### config.mk
export PLATFORM = asap7
export DESIGN_NAME = arm_cache_controller
export DESIGN_NICKNAME = d
export VERILOG_FILES = /design/src/rtl/arm_mem_pkg.sv /design/src/rtl/arm_cache_controller.sv
export SDC_FILE = /design/constraint.sdc
export NUM_CORES = 1
export LEC_CHECK = 0
export BUFFER_PORTS_ARGS = -buffer_cell BUFx2_ASAP7_75t_R
export CAP_MARGIN = 25
export CORE_MARGIN = 1.5
export CORE_UTILIZATION = 43
export CORNER = TC
export DETAILED_ROUTE_END_ITERATION = 10
export MAX_ROUTING_LAYER = M5
export PLACE_DENSITY = 0.94
export SYNTH_ARGS = -nofsm -noshare
export SYNTH_HDL_FRONTEND = slang
export SYNTH_SLANG_ARGS = --single-unit
export TNS_END_PERCENT = 50
### constraint.sdc
# times in ps, capacitances in fF
create_clock -name clk -period 270 [get_ports clk]
set_clock_uncertainty 20 [all_clocks]
set_input_delay 54 -clock clk [delete_from_list [all_inputs] [get_ports clk]]
set_output_delay 54 -clock clk [all_outputs]
set_load 5 [all_outputs]
### src/rtl/arm_mem_pkg.sv
// Shared definitions for the data-memory path: FSM states, memory base and cache address fields.
package arm_mem_pkg;

    typedef enum logic [1:0] {
        S_IDLE      = 2'd0,
        S_READ_MISS = 2'd1,
        S_FILL      = 2'd2,
        S_WRITE     = 2'd3
    } state_e;

    localparam int unsigned BASE_ADDR = 1024;

    localparam int unsigned TAG_MSB  = 18;
    localparam int unsigned TAG_LSB  = 9;
    localparam int unsigned IDX_MSB  = 8;
    localparam int unsigned IDX_LSB  = 3;
    localparam int unsigned WORD_SEL = 2;

endpackage

### src/rtl/arm_cache_controller.sv
// Data cache controller between the MEM stage and the SRAM controller: read-allocate on miss,
// write-through with no write-allocate.
module arm_cache_controller
    import arm_mem_pkg::*;
#(
    parameter int unsigned BASE_ADDR    = arm_mem_pkg::BASE_ADDR,
    parameter int unsigned ADDR_W       = 32,
    parameter int unsigned CACHE_ADDR_W = 19
) (
    input  logic                    clk,
    input  logic                    rst,
    input  logic                    MEM_R_EN,
    input  logic                    MEM_W_EN,
    input  logic [ADDR_W-1:0]       address,
    input  logic [31:0]             wdata,
    output logic [31:0]             rdata,
    output logic                    ready,
    output logic [CACHE_ADDR_W-1:0] cache_address,
    input  logic                    cache_hit,
    input  logic [31:0]             cache_rdata,
    output logic                    cache_write_en,
    output logic [31:0]             cache_wdata1,
    output logic [31:0]             cache_wdata2,
    output logic                    cache_invalidate,
    output logic [CACHE_ADDR_W-1:0] sram_address,
    output logic [31:0]             sram_wdata,
    output logic                    sram_read_en,
    output logic                    sram_write_en,
    input  logic [63:0]             sram_rdata,
    input  logic                    sram_ready
);

    state_e      state_q, state_d;
    logic [63:0] line_q, line_d;

    assign cache_address = CACHE_ADDR_W'(address - ADDR_W'(BASE_ADDR));
    assign sram_address  = cache_address;
    assign sram_wdata    = wdata;
    assign cache_wdata1  = line_q[31:0];
    assign cache_wdata2  = line_q[63:32];

    always_ff @(posedge clk) begin
        if (rst) begin
            state_q <= S_IDLE;
            line_q  <= '0;
        end else begin
            state_q <= state_d;
            line_q  <= line_d;
        end
    end

    always_comb begin
        state_d          = state_q;
        line_d           = line_q;
        ready            = 1'b0;
        rdata            = '0;
        cache_write_en   = 1'b0;
        cache_invalidate = 1'b0;
        sram_read_en     = 1'b0;
        sram_write_en    = 1'b0;

        unique case (state_q)
            S_IDLE: begin
                // A store wins over a simultaneous load; the load is dropped.
                if (MEM_W_EN) begin
                    cache_invalidate = 1'b1;
                    state_d          = S_WRITE;
                end else if (MEM_R_EN) begin
                    if (cache_hit) begin
                        ready = 1'b1;
                        rdata = cache_rdata;
                    end else begin
                        state_d = S_READ_MISS;
                    end
                end else begin
                    ready = 1'b1;
                end
            end
            S_READ_MISS: begin
                sram_read_en = 1'b1;
                if (sram_ready) begin
                    line_d  = sram_rdata;
                    state_d = S_FILL;
                end
            end
            S_FILL: begin
                cache_write_en = 1'b1;
                ready          = 1'b1;
                rdata          = address[WORD_SEL] ? line_q[63:32] : line_q[31:0];
                state_d        = S_IDLE;
            end
            S_WRITE: begin
                sram_write_en = 1'b1;
                if (sram_ready) begin
                    ready   = 1'b1;
                    state_d = S_IDLE;
                end
            end
            default: state_d = S_IDLE;
        endcase
    end

endmodule
### asap7_excerpts/config.mk
# Excerpt of asap7/config.mk
# The design's config.mk overrides what is set with ?=.
export DONT_USE_CELLS          = *x1p*_ASAP7* *xp*_ASAP7*
export DONT_USE_CELLS          += SDF* ICG*
export PLACE_DENSITY ?= 0.60
export MIN_ROUTING_LAYER       ?= M2
export MIN_CLK_ROUTING_LAYER   ?= M4
export MAX_ROUTING_LAYER       ?= M7
### asap7_excerpts/tech.lef
# Excerpt of asap7/lef/asap7_tech_1x_201209.lef
LAYER M2
  TYPE ROUTING ;
  DIRECTION HORIZONTAL ;
  WIDTH 0.018 ;
  PITCH 0.045 0.036 ;
END M2
LAYER M3
  TYPE ROUTING ;
  DIRECTION VERTICAL ;
  PITCH 0.036 ;
  WIDTH 0.018 ;
END M3
LAYER M4
  TYPE ROUTING ;
  DIRECTION HORIZONTAL ;
  PITCH 0.048 ;
  WIDTH 0.024 ;
END M4
LAYER M5
  TYPE ROUTING ;
  DIRECTION VERTICAL ;
  PITCH 0.048 ;
  WIDTH 0.024 ;
END M5
LAYER M6
  TYPE ROUTING ;
  DIRECTION HORIZONTAL ;
  PITCH 0.064 ;
  WIDTH 0.032 ;
END M6
LAYER M7
  TYPE ROUTING ;
  DIRECTION VERTICAL ;
  PITCH 0.064 ;
  WIDTH 0.032 ;
  TYPE ROUTING ;
  DIRECTION VERTICAL ;
END M7
# Excerpt of asap7/lef/asap7sc7p5t_28_R_1x_220121a.lef
SITE asap7sc7p5t
  CLASS CORE ;
  SIZE 0.054 BY 0.270 ;
END asap7sc7p5t
### asap7_excerpts/setRC.tcl
# Excerpt of asap7/setRC.tcl
# Resistance in kohm and capacitance in fF, per um of wire. Final timing uses extracted values instead.
set_layer_rc -layer M2 -resistance 4.62311E-02 -capacitance 1.84542E-01
set_layer_rc -layer M3 -resistance 3.63251E-02 -capacitance 1.53955E-01
set_layer_rc -layer M4 -resistance 2.03083E-02 -capacitance 1.89434E-01
set_layer_rc -layer M5 -resistance 1.93005E-02 -capacitance 1.71593E-01
set_layer_rc -layer M6 -resistance 1.18619E-02 -capacitance 1.76146E-01
set_layer_rc -layer M7 -resistance 1.25311E-02 -capacitance 1.47030E-01
set_wire_rc -signal -resistance 3.23151E-02 -capacitance 1.73323E-01
set_wire_rc -clock -resistance 5.13971E-02 -capacitance 1.44549E-01
### asap7_excerpts/cells.lib
/* Excerpt of the cell library that the flow read, with its values unchanged. Cells: for some kinds
   of gate, the type with the most instances after synthesis of the first run. Some cells of the
   worst setup path after synthesis of the first run are included. Delay tables are given for some
   arcs of that path. Where several tables fit an arc's edges, the slowest sets its delay; tables
   that set no delay on this path are left out. Further tables are examples, with their first few
   index points only. Units and nominal conditions, the same in each file, are given once. Other
   cells, attributes and tables are omitted. */
/* asap7/lib/NLDM/asap7sc7p5t_INVBUF_RVT_TT_nldm_220122.lib.gz */
library (asap7sc7p5t_INVBUF_RVT_TT_nldm_211120) {
  delay_model : table_lookup;
  capacitive_load_unit (1,ff);
  leakage_power_unit : "1pW";
  time_unit : "1ps";
  voltage_unit : "1V";
  nom_temperature : 25;
  nom_voltage : 0.7;
  operating_conditions (PVT_0P7V_25C) {
    process : 1;
    temperature : 25;
    voltage : 0.7;
  }
  lu_table_template (delay_template_7x7_x1) {
    variable_1 : input_net_transition;
    variable_2 : total_output_net_capacitance;
  }
  power_lut_template (power_template_7x7_x1) {
    variable_1 : input_transition_time;
    variable_2 : total_output_net_capacitance;
  }
  cell (BUFx2_ASAP7_75t_R) {
    area : 0.0729;
    leakage_power () {
      value : 136.426;
    }
    pin (Y) {
      direction : output;
      function : "A";
      max_capacitance : 92.16;
      timing () {
        related_pin : "A";
        timing_sense : positive_unate;
        timing_type : combinational;
        cell_fall (delay_template_7x7_x1) {
          index_1 ("5, 10, 20, 40, 80, 160, 320");
          index_2 ("1.44, 2.88, 5.76, 11.52, 23.04, 46.08, 92.16");
          values ( \
            "18.469, 21.5177, 26.7805, 36.4587, 55.2937, 92.8053, 167.651", \
            "20.1543, 23.2247, 28.4881, 38.1668, 57.0363, 94.5265, 169.396", \
            "23.8343, 26.8191, 32.0155, 41.7962, 60.6564, 98.2173, 173.081", \
            "30.2713, 33.4216, 38.7057, 48.4234, 67.1997, 104.667, 179.54", \
            "39.1506, 42.5447, 48.1008, 57.9234, 76.8625, 114.324, 189.127", \
            "51.4428, 55.2048, 61.1634, 71.2342, 90.1515, 127.804, 202.553", \
            "67.8243, 72.1925, 78.8022, 89.4095, 108.375, 145.638, 220.33" \
          );
        }
      }
      internal_power () {
        related_pin : "A";
        rise_power (power_template_7x7_x1) {
          index_1 ("5, 10, 20");
          index_2 ("1.44, 2.88, 5.76");
          values ( \
            "0.173793, 0.182104, 0.189609", \
            "0.170148, 0.177769, 0.186268", \
            "0.162561, 0.167426, 0.172883" \
          );
        }
      }
    }
    pin (A) {
      direction : input;
      capacitance : 0.534279;
    }
  }
  cell (INVx1_ASAP7_75t_R) {
    area : 0.04374;
    leakage_power () {
      value : 51.1588;
    }
    pin (Y) {
      direction : output;
      function : "!A";
      max_capacitance : 46.08;
    }
    pin (A) {
      direction : input;
      capacitance : 0.619928;
    }
  }
}
/* asap7/lib/NLDM/asap7sc7p5t_SEQ_RVT_TT_nldm_220123.lib */
library (asap7sc7p5t_SEQ_RVT_TT_nldm_220123) {
  power_lut_template (passive_power_template_7x1) {
    variable_1 : input_transition_time;
  }
  cell (DFFHQNx1_ASAP7_75t_R) {
    area : 0.2916;
    leakage_power () {
      value : 229.737;
    }
    pin (QN) {
      direction : output;
      function : "IQN";
      max_capacitance : 46.08;
    }
    pin (CLK) {
      direction : input;
      capacitance : 0.474736;
      internal_power () {
        when : "(!D * !QN)";
        fall_power (passive_power_template_7x1) {
          index_1 ("5, 10");
          values ( \
            "0.573837, 0.570405" \
          );
        }
      }
    }
    pin (D) {
      direction : input;
      capacitance : 0.558822;
    }
    ff (IQN,IQNN) {
      clocked_on : "CLK";
      next_state : "!D";
    }
  }
}
/* asap7/lib/NLDM/asap7sc7p5t_SIMPLE_RVT_TT_nldm_211120.lib.gz */
library (asap7sc7p5t_SIMPLE_RVT_TT_nldm_211120) {
  lu_table_template (delay_template_7x7_x1) {
    variable_1 : input_net_transition;
    variable_2 : total_output_net_capacitance;
  }
  cell (OR5x1_ASAP7_75t_R) {
    area : 0.11664;
    pin (Y) {
      direction : output;
      function : "(A) + (B) + (C) + (D) + (E)";
      max_capacitance : 46.08;
      timing () {
        related_pin : "E";
        timing_sense : positive_unate;
        timing_type : combinational;
        cell_fall (delay_template_7x7_x1) {
          index_1 ("5, 10, 20, 40, 80, 160, 320");
          index_2 ("0.72, 1.44, 2.88, 5.76, 11.52, 23.04, 46.08");
          values ( \
            "45.4282, 49.9858, 57.2298, 69.0952, 89.6148, 127.793, 202.651", \
            "46.5301, 51.051, 58.3369, 70.1981, 90.7104, 128.885, 203.747", \
            "48.4148, 52.9409, 60.2208, 72.0801, 92.6114, 130.787, 205.631", \
            "51.6454, 56.1852, 63.4548, 75.3126, 95.836, 134.026, 208.878", \
            "56.4926, 61.1164, 68.4875, 80.4544, 101.062, 139.182, 214.048", \
            "62.7173, 67.5539, 75.1443, 87.3886, 108.389, 146.953, 221.826", \
            "71.0968, 76.2651, 84.3625, 97.1768, 118.579, 157.382, 232.573" \
          );
        }
      }
    }
    pin (A) {
      direction : input;
      capacitance : 0.516661;
    }
    pin (B) {
      direction : input;
      capacitance : 0.469667;
    }
    pin (C) {
      direction : input;
      capacitance : 0.468006;
    }
    pin (D) {
      direction : input;
      capacitance : 0.468636;
    }
    pin (E) {
      direction : input;
      capacitance : 0.505944;
    }
  }
  cell (XNOR2x1_ASAP7_75t_R) {
    area : 0.17496;
    pin (Y) {
      direction : output;
      function : "(A * B) + (!A * !B)";
      max_capacitance : 46.08;
      timing () {
        related_pin : "B";
        timing_sense : positive_unate;
        timing_type : combinational;
        when : "A";
        cell_fall (delay_template_7x7_x1) {
          index_1 ("5, 10, 20, 40, 80, 160, 320");
          index_2 ("0.72, 1.44, 2.88, 5.76, 11.52, 23.04, 46.08");
          values ( \
            "17.3507, 19.8004, 24.2503, 32.6754, 49.1452, 81.8777, 147.213", \
            "19.1761, 21.5968, 26.0556, 34.4887, 50.9703, 83.7253, 149.04", \
            "22.696, 25.1206, 29.5674, 38.0097, 54.4997, 87.2699, 152.594", \
            "28.4958, 30.9651, 35.5032, 43.9435, 60.4816, 93.2513, 158.608", \
            "36.5114, 39.0664, 43.6352, 52.0927, 68.6626, 101.473, 166.807", \
            "47.3347, 50.1134, 54.8961, 63.4127, 79.9219, 112.735, 178.112", \
            "62.1633, 65.3265, 70.4781, 79.2042, 95.6688, 128.389, 193.74" \
          );
        }
      }
    }
    pin (A) {
      direction : input;
      capacitance : 1.51956;
    }
    pin (B) {
      direction : input;
      capacitance : 1.51635;
    }
  }
}
==> Word-level counts from Yosys, hierarchy flattened <==
Index checks and enable logic that the tools add are counted.
{ "totals": {"in_bits": 166, "regBits": 66, "wordCells": 34, "out_inout_bits": 171} }
{ "op_classes": {"n_eq_ne": 7, "addsub": 1, "reduce_logical": 3, "mux": 21} }
{ "op_table": {"columns": ["cell", "count"], "rows": [
  ["32-bit 2-to-1 mux", 4],
  ["32-bit case mux with 2 select lines", 1],
  ["19-bit by 11-bit subtractor with 19-bit output, second input constant", 1],
  ["2-bit 2-to-1 mux", 5],
  ["1-bit 2-to-1 mux", 9],
  ["2-bit case mux with 4 select lines", 1],
  ["3-bit inequality test, second input constant", 2],
  ["2-bit == test, second input constant", 2],
  ["2-bit inequality test, second input constant", 2],
  ["4-bit AND reduction", 1],
  ["1-bit case mux with 3 select lines", 1],
  ["2-bit by 1-bit == test with 1-bit output, second input constant", 1],
  ["2-bit zero test", 1],
  ["2-bit AND reduction", 1]
]} }

==> Longest topological paths before layout <==
Gate-level depths: netlist of the first run.
{ "depth": {"word_depth": 4, "depth_mapped": 5, "mapped_depth_nobuf": 3} }

==> Worst setup path after synthesis of the first run <==
Ideal clock, no wire load.
{ "synth_timing": {"path_type": "in2out", "startpoint": "input port address[11]", "endpoint": "output port sram_address[18]", "arrival_ps": 233.9, "slack_ps": -37.9, "t_required_ps": 196.0, "n_path_buf": 1, "path_stages": 4, "cell_sequence": "OR4x2 OR5x1 XNOR2x1 BUFx2"} }
{ "synth_between": {"elab_chain_cells": 1} }
{ "synth_lines": {"columns": ["element", "line_no", "text"], "rows": [
  ["from (decl)", "arm_cache_controller.sv:14", "input logic [ADDR_W-1:0] address,"],
  ["19-bit by 11-bit subtractor with 19-bit output", "arm_cache_controller.sv:36", "assign cache_address = CACHE_ADDR_W'(address - ADDR_W'(BASE_ADDR));"],
  ["to (decl)", "arm_cache_controller.sv:25", "output logic [CACHE_ADDR_W-1:0] sram_address,"]
]} }
Every way passes these cells.

==> Worst setup path after layout of the first run <==
{ "layout_timing": {"startpoint": "register state_q[0]", "endpoint": "output port rdata[28]"} }
{ "layout_between": {"elab_chain_cells": 2, "elab_cells_between_ends": 3, "classes_between": "1 x eq/ne; 1 x mux; 1 x reduce/logical"} }
{ "layout_lines": {"columns": ["element", "line_no", "text"], "rows": [
  ["from (decl)", "arm_cache_controller.sv:33", "state_e state_q, state_d;"],
  ["from (signal assigned)", "arm_cache_controller.sv:47", "state_q <= state_d;"],
  ["2-bit == test or 2-bit zero test (tied branches)", "arm_cache_controller.sv:62", "unique case (state_q)"],
  ["32-bit case mux with 2 select lines *", "arm_cache_controller.sv:62", null],
  ["to (decl)", "arm_cache_controller.sv:16", "output logic [31:0] rdata,"]
]} }
Mark *: on every way between the ends. The rest lies on a longest branch, timed or not.

==> The excerpt's cells in the synthesized netlist of the first run <==
{ "synth_cell_usage": {"columns": ["cell_type", "count", "total_area_um2"], "rows": [
  ["BUFx2", 98, 7.144],
  ["INVx1", 69, 3.018],
  ["DFFHQNx1", 66, 19.246],
  ["XNOR2x1", 3, 0.525],
  ["OR5x1", 1, 0.117],
  ["types not in the excerpt (21)", 267, 27.906],
  ["all cells", 504, 57.956]
]} }

==> Slew, load and delay along the worst setup path after synthesis of the first run <==
Ideal clock, no wire load.
{ "synth_path_start": {"path_type": "in2out", "port_arrival_ps": 54.0} }
{ "synth_arcs": {"columns": ["cell_type", "pins", "edge_in_out", "input_slew_ps", "output_load_fF", "cell_delay_ps", "t_out_ps"], "rows": [
  ["OR4x2", "D -> Y", "fall -> fall", 0.0, 3.41, 50.5, 104.5],
  ["OR5x1", "E -> Y", "fall -> fall", 24.6, 1.52, 54.1, 158.5],
  ["XNOR2x1", "B -> Y", "fall -> fall", 22.2, 5.53, 38.0, 196.5],
  ["BUFx2", "A -> Y", "fall -> fall", 40.2, 5.00, 37.4, 233.9]
]} }
{ "synth_path_end": {"arrival_ps": 233.9, "t_required_ps": 196.0, "slack_ps": -37.9} }

==> impl_metrics.py, run 1 <==
metrics = {
    "status": {
        "status": "complete, but fails checks",
        "violations": "setup timing",
    },
    "cells_and_area": {
        "multi_input_area_um2": 27.3,
        "drive_gt1_frac": 0.573,
        "fillerInstances": 675,
        "diodes": 0,
        "layout_commonest_cell": "BUFx2",
        "design_area_um2": 77.4,
        "final_util": 0.591,
        "final_nets": 836,
        "final_cell_mix": "BUFx2, INVx1, OA211x2",
        "regArea_um2": 19.3,
        "syn2layout_area_growth_pct": 33.6,
    },
    "sta": {
        "finalCriticalPeriod_ps": 346,
        "rsz0062_at_grt": "true",
        "final.setup.tns_ps": -2564,
        "layout_setup_ws_ps": -75.5,
        "fin_crit_sh": 1.28,
        "max_freq_mhz": 2890,
        "setup_violations": 45,
        "slew_headroom": 0.658,
        "worst_slew_pin_slew_ps": 110,
        "finalHoldViolCount": 0,
        "drv_slew": 0,
    },
    "routing": {
        "wire_per_inst_um": 2.30,
        "final_antenna_net_count": 0,
        "wl_m4_um": 211,
        "post-route-drc-count": 0,
        "drt_iter0_markers": 158,
        "dr_wl_m3_um": 760,
        "m2Wirelength_um": 584,
        "vias": 5536,
        "dr.pass1.iters": 4,
        "drt-vias-per-instance": 7.29,
        "wirelength_um": 1750,
    },
    "setup_path": {
        "critPathArrivalTime_ps": 272,
        "worstPathCellList": "BUFx3, BUFx10, AO32x2, BUFx6f",
        "startpoint_type": "flip-flop",
        "max_stage_delay_ps": 64,
        "path_max_fanout": 37,
        "crit_family": "buffers and inverters",
        "critPathCaptureType": "output pin",
        "path_buf_inv": 3,
        "required_ps": 196,
        "path_class": "flip-flop to output pin",
        "crit_path_top_delay_cell": "DFFHQNx2",
    },
    "cts": {
        "clk_pin_slew_ps": 22,
        "cts-root-buf": "BUFx4",
        "cts-buffers-inserted": 9,
        "cts_post_setup_buffers_inserted": 0,
        "clk_latency_ps": 63,
        "cts_max_level": 3,
        "clock_tree.buffer_depth": 2,
        "clkSinkCount": 66,
        "cts_tree": "built",
    },
    "yosys": {
        "synth_nets": 670,
        "yosysWarnings": 1,
        "yosys_register_bits": 66,
        "synthesis.area_um2": 58.0,
        "syn_inst": 504,
        "syn_area_per_cell_um2": 0.115,
        "synth_seq_area_share": 0.332,
        "synth.distinct_cells": 26,
    },
    "floorplan": {
        "die-area_um2": 213,
        "coreArea_um2": 131,
        "fp.dieW_um": 14.6,
        "io_pins": 337,
        "die_y_um": 14.6,
        "row_count": 42,
        "initial_utilization": 0.442,
    },
    "min_path": {
        "hold_path_class": "input port to flip-flop",
    },
    "job": {
        "max-cap-violations": 0,
    },
    "grt": {
        "overflow": 0,
        "grt_util_all_layers": 0.126,
        "grt_pass1_vias": 5191,
        "grt_max_degree": 42,
        "grt_pass1_wl_um": 2610,
    },
    "placement": {
        "hpwl_um": 1330,
        "placed_area_um2": 72.8,
        "place.gp.congestion": 0.588,
        "io_buffers": 232,
    },
    "power": {
        "p_per_area_mw_per_mm2": 13400,
        "peakVddDrop_v": 0.00430,
        "fin_total_pwr_w": 0.00104,
        "power_leakage_nw": 80.8,
    },
}
stage by stage:
| step | std cells | setup slack [ps] | hold WS (ps) |
|---|---|---|---|
| global placement | 741 | -25.4 | 46.0 |
| global route | 759 | -85.1 | 0.820 |
| floorplan | 504 | -25.4 | 29.3 |
| finish | 759 | -75.5 | 3.57 |
| CTS | 759 | -72.5 | 2.12 |
| detailed placement | 741 | -26.6 | 46.5 |
power breakdown:
part	switching, W	internal [W]
clock network	0.000102	0.000112
logic	0.000257	0.000196
registers	0.0000176	0.000350
total	0.000377	0.000658
cell type report:
| cell class | count | area share |
|---|---|---|
| clock buffers | 16 | 0.0230 |
| inverters | 71 | 0.0407 |
| repair buffers | 268 | 0.304 |
| well taps | 84 | 0.0316 |
| multi-input cells | 254 | 0.352 |
| flip-flops and latches | 66 | 0.249 |
logic make-up after synthesis:
family	after synthesis	synth area share
AO/OA/AOI/OAI	135	0.259
XOR/XNOR	6	0.0174
buffers and inverters	184	0.202
flip-flops	66	0.332
AND/OR/NAND/NOR	113	0.189
flip-flops by register name (all words and copies together), names as in the netlist:
name     count
line_q      64
state_q      2
final timing paths:
kind                                  from         end  slack [ps]  depth (start not counted)
worst max-delay path            state_q[0]   rdata[28]         -76                          4
worst min-delay path            sram_ready  state_q[0]           4                          3
worst min register to register  state_q[1]  state_q[0]          56                          3
worst max register to register  state_q[1]  line_q[36]           9                          6
routing by layer:
| metal | global-route usage | vias up | part of all wire |
|---|---|---|---|
| M6 | - | 0 | 0 |
| M4 | 0.0413 | 246 | 0.12 |
| M5 | 0.0676 | 0 | 0.11 |
| M2 | 0.196 | 2725 | 0.33 |
| M1 | - | 2067 | - |
| M7 | - | - | 0 |
| M3 | 0.173 | 498 | 0.44 |
synthesized netlist by cell type:
master,number,share of area
AND2x2,2,0.0030
INVx2,2,0.0020
AO32x2,10,0.023
OR3x1,2,0.0030
BUFx3,11,0.017
OR4x1,65,0.11
XNOR2x1,3,0.0091
OR5x1,1,0.0020
DFFHQNx1,66,0.33
OR4x2,1,0.0020
XNOR2x2,3,0.0083
OAI21x1,2,0.0040
OA211x2,66,0.13
AO32x1,22,0.044
AND3x1,2,0.0030
INVx1,69,0.052
BUFx4f,4,0.0081
AOI211x1,1,0.0030
NOR2x1,33,0.050
BUFx2,98,0.12
OR2x2,1,0.0015
AND2x4,1,0.0025
NAND2x1,4,0.0060
OAI22x1,1,0.0025
AND4x2,1,0.0020
AO21x1,33,0.050
repair_timing:
action                                 in CTS  in global routing
pin swaps                                  10                  2
hold buffers                                2                  0
setup endpoints to repair                  47                 48
endpoints found under the hold margin       2                  0
gates resized for setup                   108                  1
worst reg2reg max path, stage delays in order (launching register included):
cell and delay (ps):
DFFHQNx1 59, BUFx3 24, INVx3 10, BUFx10 29
BUFx4f 41, OR4x1 38, OA211x2 36
(Power assumes the default switching activity.)
==> inputs of run 2 (changes only) <==
--- a/config.mk
+++ b/config.mk
@@ -13,6 +13,7 @@
 export DETAILED_ROUTE_END_ITERATION = 10
 export MAX_ROUTING_LAYER = M5
 export PLACE_DENSITY = 0.94
+export SKIP_CTS_REPAIR_TIMING = 1
 export SYNTH_ARGS = -nofsm -noshare
 export SYNTH_HDL_FRONTEND = slang
 export SYNTH_SLANG_ARGS = --single-unit
==> run 2 against run 1 <==
Against the previous run:
- the run still ends with setup timing unresolved
- final cell count did not move
- combinational power fell by 0.9%
- highest routed layer unchanged
- total power fell by 0.35%
- critical path depth rose by 1
==> impl_metrics.py, run 2 (same netlist as run 1, synthesis figures left out) <==
metrics = {
    "cells_and_area": {
        "reg.largest.list": "line_q x64, state_q x2",
        "finalNonFillerCells": 759,
        "final_nets": 836,
        "top_register": "line_q",
        "fillerInstances": 689,
        "drive_gt1_frac": 0.573,
        "layout_commonest_cell": "BUFx2",
        "syn2layout_area_growth_pct": 33.0,
        "regArea_um2": 19.3,
        "multi_input_area_um2": 27.3,
        "largest_reg_flops": 64,
        "final_cell_mix": "BUFx2, INVx1, OA211x2",
        "diodes": 0,
    },
    "placement": {
        "post-place-ws_ps": -26.6,
        "io_buffers": 232,
        "dp_cells": 741,
        "hpwl_um": 1330,
        "place.gp.congestion": 0.588,
    },
    "cts": {
        "clock_tree.buffer_depth": 2,
        "cts-buffers-inserted": 9,
        "cts-root-buf": "BUFx4",
        "cts_tree": "built",
        "cts_max_level": 3,
        "clk_pin_slew_ps": 22,
        "clk_latency_ps": 63,
        "clkSinkCount": 66,
    },
    "sta": {
        "worst_slew_pin_slew_ps": 109,
        "max_freq_mhz": 2890,
        "slew_headroom": 0.658,
        "fin_crit_sh": 1.28,
        "setup_violations": 45,
        "layout_setup_ws_ps": -75.8,
        "rsz0062_at_grt": "true",
        "finalCriticalPeriod_ps": 346,
        "drv_slew": 0,
        "finalHoldViolCount": 0,
    },
    "job": {
        "max-cap-violations": 0,
    },
    "floorplan": {
        "initial_utilization": 0.442,
        "row_count": 42,
        "fp.dieW_um": 14.6,
        "io_pins": 337,
        "coreArea_um2": 131,
        "die-area_um2": 213,
        "die_y_um": 14.6,
    },
    "grt": {
        "grt_util_all_layers": 0.123,
        "overflow": 0,
        "grt_pass1_wl_um": 2560,
        "grt_pass1_vias": 5142,
        "grt_max_degree": 42,
        "gr-usage-m2": 0.192,
        "grt_busiest_layer": "M2",
        "grtUsagem4": 0.0413,
        "use_m3": 0.169,
    },
    "status": {
        "violations": "setup timing",
        "status": "complete, but fails checks",
    },
    "routing": {
        "wirelength_um": 1740,
        "final_antenna_net_count": 0,
        "drt_iter0_markers": 158,
        "drt-vias-per-instance": 7.32,
        "vias": 5556,
        "wire_per_inst_um": 2.30,
        "dr.pass1.iters": 4,
        "post-route-drc-count": 0,
    },
    "setup_path": {
        "path_max_fanout": 17,
        "path_class": "flip-flop to output pin",
        "critPathArrivalTime_ps": 272,
        "required_ps": 196,
        "startpoint_type": "flip-flop",
        "critPathCaptureType": "output pin",
    },
    "power": {
        "power_leakage_nw": 79.7,
        "peakVddDrop_v": 0.00431,
        "p_per_area_mw_per_mm2": 13400,
    },
    "min_path": {
        "hold_path_class": "input port to flip-flop",
    },
}
[run 2: layer usage]
layer	part of all wire	vias up	routed length [um]
M6	0	0	0
M7	0	-	0
M1	-	2067	-
M4	0.12	248	209
M2	0.34	2776	587
M3	0.44	465	772
M5	0.10	0	174
[run 2: worst paths after layout]
| kind | end | slack (ps) | from | depth (start not counted) |
|---|---|---|---|---|
| setup / recovery | rdata[16] | -76 | state_q[0] | 5 |
| hold reg to reg | state_q[0] | 57 | state_q[1] | 3 |
| setup reg to reg | line_q[38] | 11 | state_q[1] | 6 |
| hold / removal | state_q[0] | 4 | sram_ready | 3 |
[run 2: worst max-delay path: stages (launching register included)]
cell and delay (ps):
DFFHQNx2 63, AND2x4 24, AND4x2 37, BUFx6f 24, AO32x2 35, BUFx6f 20
[run 2: final cells by class]
type	instances	share of cell area
sequential	66	0.250
clock buffer	16	0.0231
tap	84	0.0318
timing repair buffer	268	0.301
multi-input combinational	254	0.354
inverter	71	0.0407
[run 2: report_power, final]
group	internal [W]	total [W]	switching, W
Combinational	0.000192	0.000449	0.000256
Clock	0.000112	0.000216	0.000103
Sequential	0.000350	0.000368	0.0000177
[run 2: metrics by stage]
step	TNS, ps	util	area [um^2]	total power (W)	hold slack (ps)
floorplan	-296	-	58.4	0.000723	29.3
global route	-3074	0.588	77.1	0.00106	0.820
global placement	-771	0.556	72.8	0.000807	46.0
finish	-2625	0.588	77.1	0.00103	3.51
detailed placement	-807	0.556	72.8	0.000811	46.5
CTS	-2865	0.569	74.6	0.00102	-22.5
==> inputs of run 3 (changes only) <==
--- a/config.mk
+++ b/config.mk
@@ -7,7 +7,6 @@
 export LEC_CHECK = 0
 export BUFFER_PORTS_ARGS = -buffer_cell BUFx2_ASAP7_75t_R
 export CAP_MARGIN = 25
-export CORE_MARGIN = 1.5
 export CORE_UTILIZATION = 43
 export CORNER = TC
 export DETAILED_ROUTE_END_ITERATION = 10
==> run 3 against run 2 <==
Against the previous run:
- the run still ends with setup timing unresolved
- fmax up 1.2%
- non-clock buffer count rose by 2
- register-to-register slack got worse by 25 ps
- highest routed layer unchanged
==> impl_metrics.py, run 3 (same netlist as run 1, synthesis figures left out) <==
metrics = {
    "routing": {
        "drt_iter0_markers": 144,
        "wire_per_inst_um": 2.14,
        "final_antenna_net_count": 0,
        "vias": 5603,
        "drt-vias-per-instance": 7.36,
        "post-route-drc-count": 0,
        "dr.pass1.iters": 4,
        "wirelength_um": 1630,
    },
    "floorplan": {
        "row_count": 42,
        "die_y_um": 13.6,
        "initial_utilization": 0.442,
        "die-area_um2": 185,
        "coreArea_um2": 131,
        "io_pins": 337,
        "fp.dieW_um": 13.6,
    },
    "setup_path": {
        "cp_common_cell": "BUFx6f",
        "max_stage_delay_ps": 61,
        "critPathCaptureType": "output pin",
        "path_max_fanout": 16,
        "worstPathCellList": "AND2x4, AND4x2, BUFx6f, AO32x2, BUFx6f",
        "startpoint_type": "flip-flop",
        "reg2reg_to": "line_q[9]",
        "required_ps": 196,
        "rrSetupSlack_ps": -14,
        "r2r_start": "state_q[0]",
        "r2r_cells": 6,
        "path_class": "flip-flop to output pin",
        "crit_path_top_delay_cell": "DFFHQNx2",
        "critPathArrivalTime_ps": 268,
    },
    "min_path": {
        "min-delay-start": "sram_ready",
        "min_to": "state_q[0]",
        "hold_path_depth": 3,
        "hold_path_class": "input port to flip-flop",
    },
    "placement": {
        "dp_cells": 737,
        "io_buffers": 232,
        "post-place-ws_ps": -30.7,
        "place.gp.congestion": 0.601,
        "hpwl_um": 1190,
    },
    "grt": {
        "grt_pass1_vias": 5098,
        "overflow": 0,
        "grt_pass1_wl_um": 2370,
        "grt_max_degree": 41,
        "grt_util_all_layers": 0.129,
    },
    "cells_and_area": {
        "layout_commonest_cell": "BUFx2",
        "final_nets": 838,
        "final_cell_mix": "BUFx2, INVx1, OA211x2",
        "largest_reg_flops": 64,
        "diodes": 0,
        "syn2layout_area_growth_pct": 34.9,
        "final_util": 0.597,
        "top_register": "line_q",
        "reg.largest.list": "line_q x64, state_q x2",
        "drive_gt1_frac": 0.578,
        "finalNonFillerCells": 761,
        "fillerInstances": 656,
    },
    "cts": {
        "cts_max_level": 3,
        "clk_latency_ps": 62,
        "cts-root-buf": "BUFx4",
        "cts_tree": "built",
        "clk_pin_slew_ps": 21,
        "clkSinkCount": 66,
        "clock_tree.buffer_depth": 2,
        "cts-buffers-inserted": 9,
    },
    "sta": {
        "rsz0062_at_grt": "true",
        "slew_headroom": 0.754,
        "finalCriticalPeriod_ps": 342,
        "max_freq_mhz": 2930,
        "layout_setup_ws_ps": -71.8,
        "finalHoldViolCount": 0,
        "whs_ps": 2.84,
        "drv_slew": 0,
        "fin_crit_sh": 1.27,
        "worst_slew_pin_slew_ps": 78.6,
        "setup_violations": 79,
    },
    "power": {
        "p_per_area_mw_per_mm2": 13400,
        "fin_total_pwr_w": 0.00105,
        "peakVddDrop_v": 0.00496,
        "power_leakage_nw": 82.4,
    },
    "status": {
        "status": "complete, but fails checks",
        "violations": "setup timing",
    },
    "job": {
        "max-cap-violations": 0,
    },
}
run 3: per-stage QoR:
step                      setup TNS [ps]  area [um^2]
final                              -2811         78.2
after global routing               -3639         78.2
after CTS                          -3385         74.6
after detailed placement           -1427         72.8
after global placement             -1342         72.8
after floorplan                     -296         58.4
run 3: layer usage:
metal  GRT usage  routed length, um  share of wire
M5        0.0514                141          0.087
M4        0.0494                245           0.15
M7             -                  0              0
M2         0.215                529           0.32
M6             -                  0              0
M3         0.175                714           0.44
run 3: worst max-delay path by stage:
| stage | slack [ps] | endpoint | depth (start not counted) | from |
|---|---|---|---|---|
| 4_1_cts | -79 | rdata[14] | 5 | state_q[0] |
| 2_1_floorplan | -25 | sram_address[18] | 4 | address[11] |
| 5_1_grt | -81 | rdata[14] | 5 | state_q[0] |
| 6_report | -72 | rdata[19] | 5 | state_q[0] |
| 3_5_place_dp | -31 | cache_address[18] | 5 | address[12] |
| 3_3_place_gp | -30 | cache_address[18] | 5 | address[12] |
run 3: layout make-up:
cell class,instances,area [um^2],area share
clock buffer,16,1.82,0.0233
timing repair buffer,270,24.2,0.310
sequential,66,19.3,0.246
multi-input combinational,254,27.3,0.349
tap,84,2.45,0.0313
inverter,71,3.18,0.0406
run 3: critical path: cells and delay by family, from the launching register on:
family,cells,cell delay (ps)
AO/OA/AOI/OAI,1,35
buffers and inverters,2,45
AND/OR/NAND/NOR,2,60
flip-flops,1,61
run 3: report_power, final:
part / switching [W] / internal (W) / leakage, nW / total (W)
logic: 0.000260 / 0.000204 / 65.4 / 0.000464
registers: 0.0000176 / 0.000350 / 14.8 / 0.000368
clock network: 0.000101 / 0.000118 / 2.23 / 0.000219
total: 0.000378 / 0.000672 / 82.4 / 0.00105
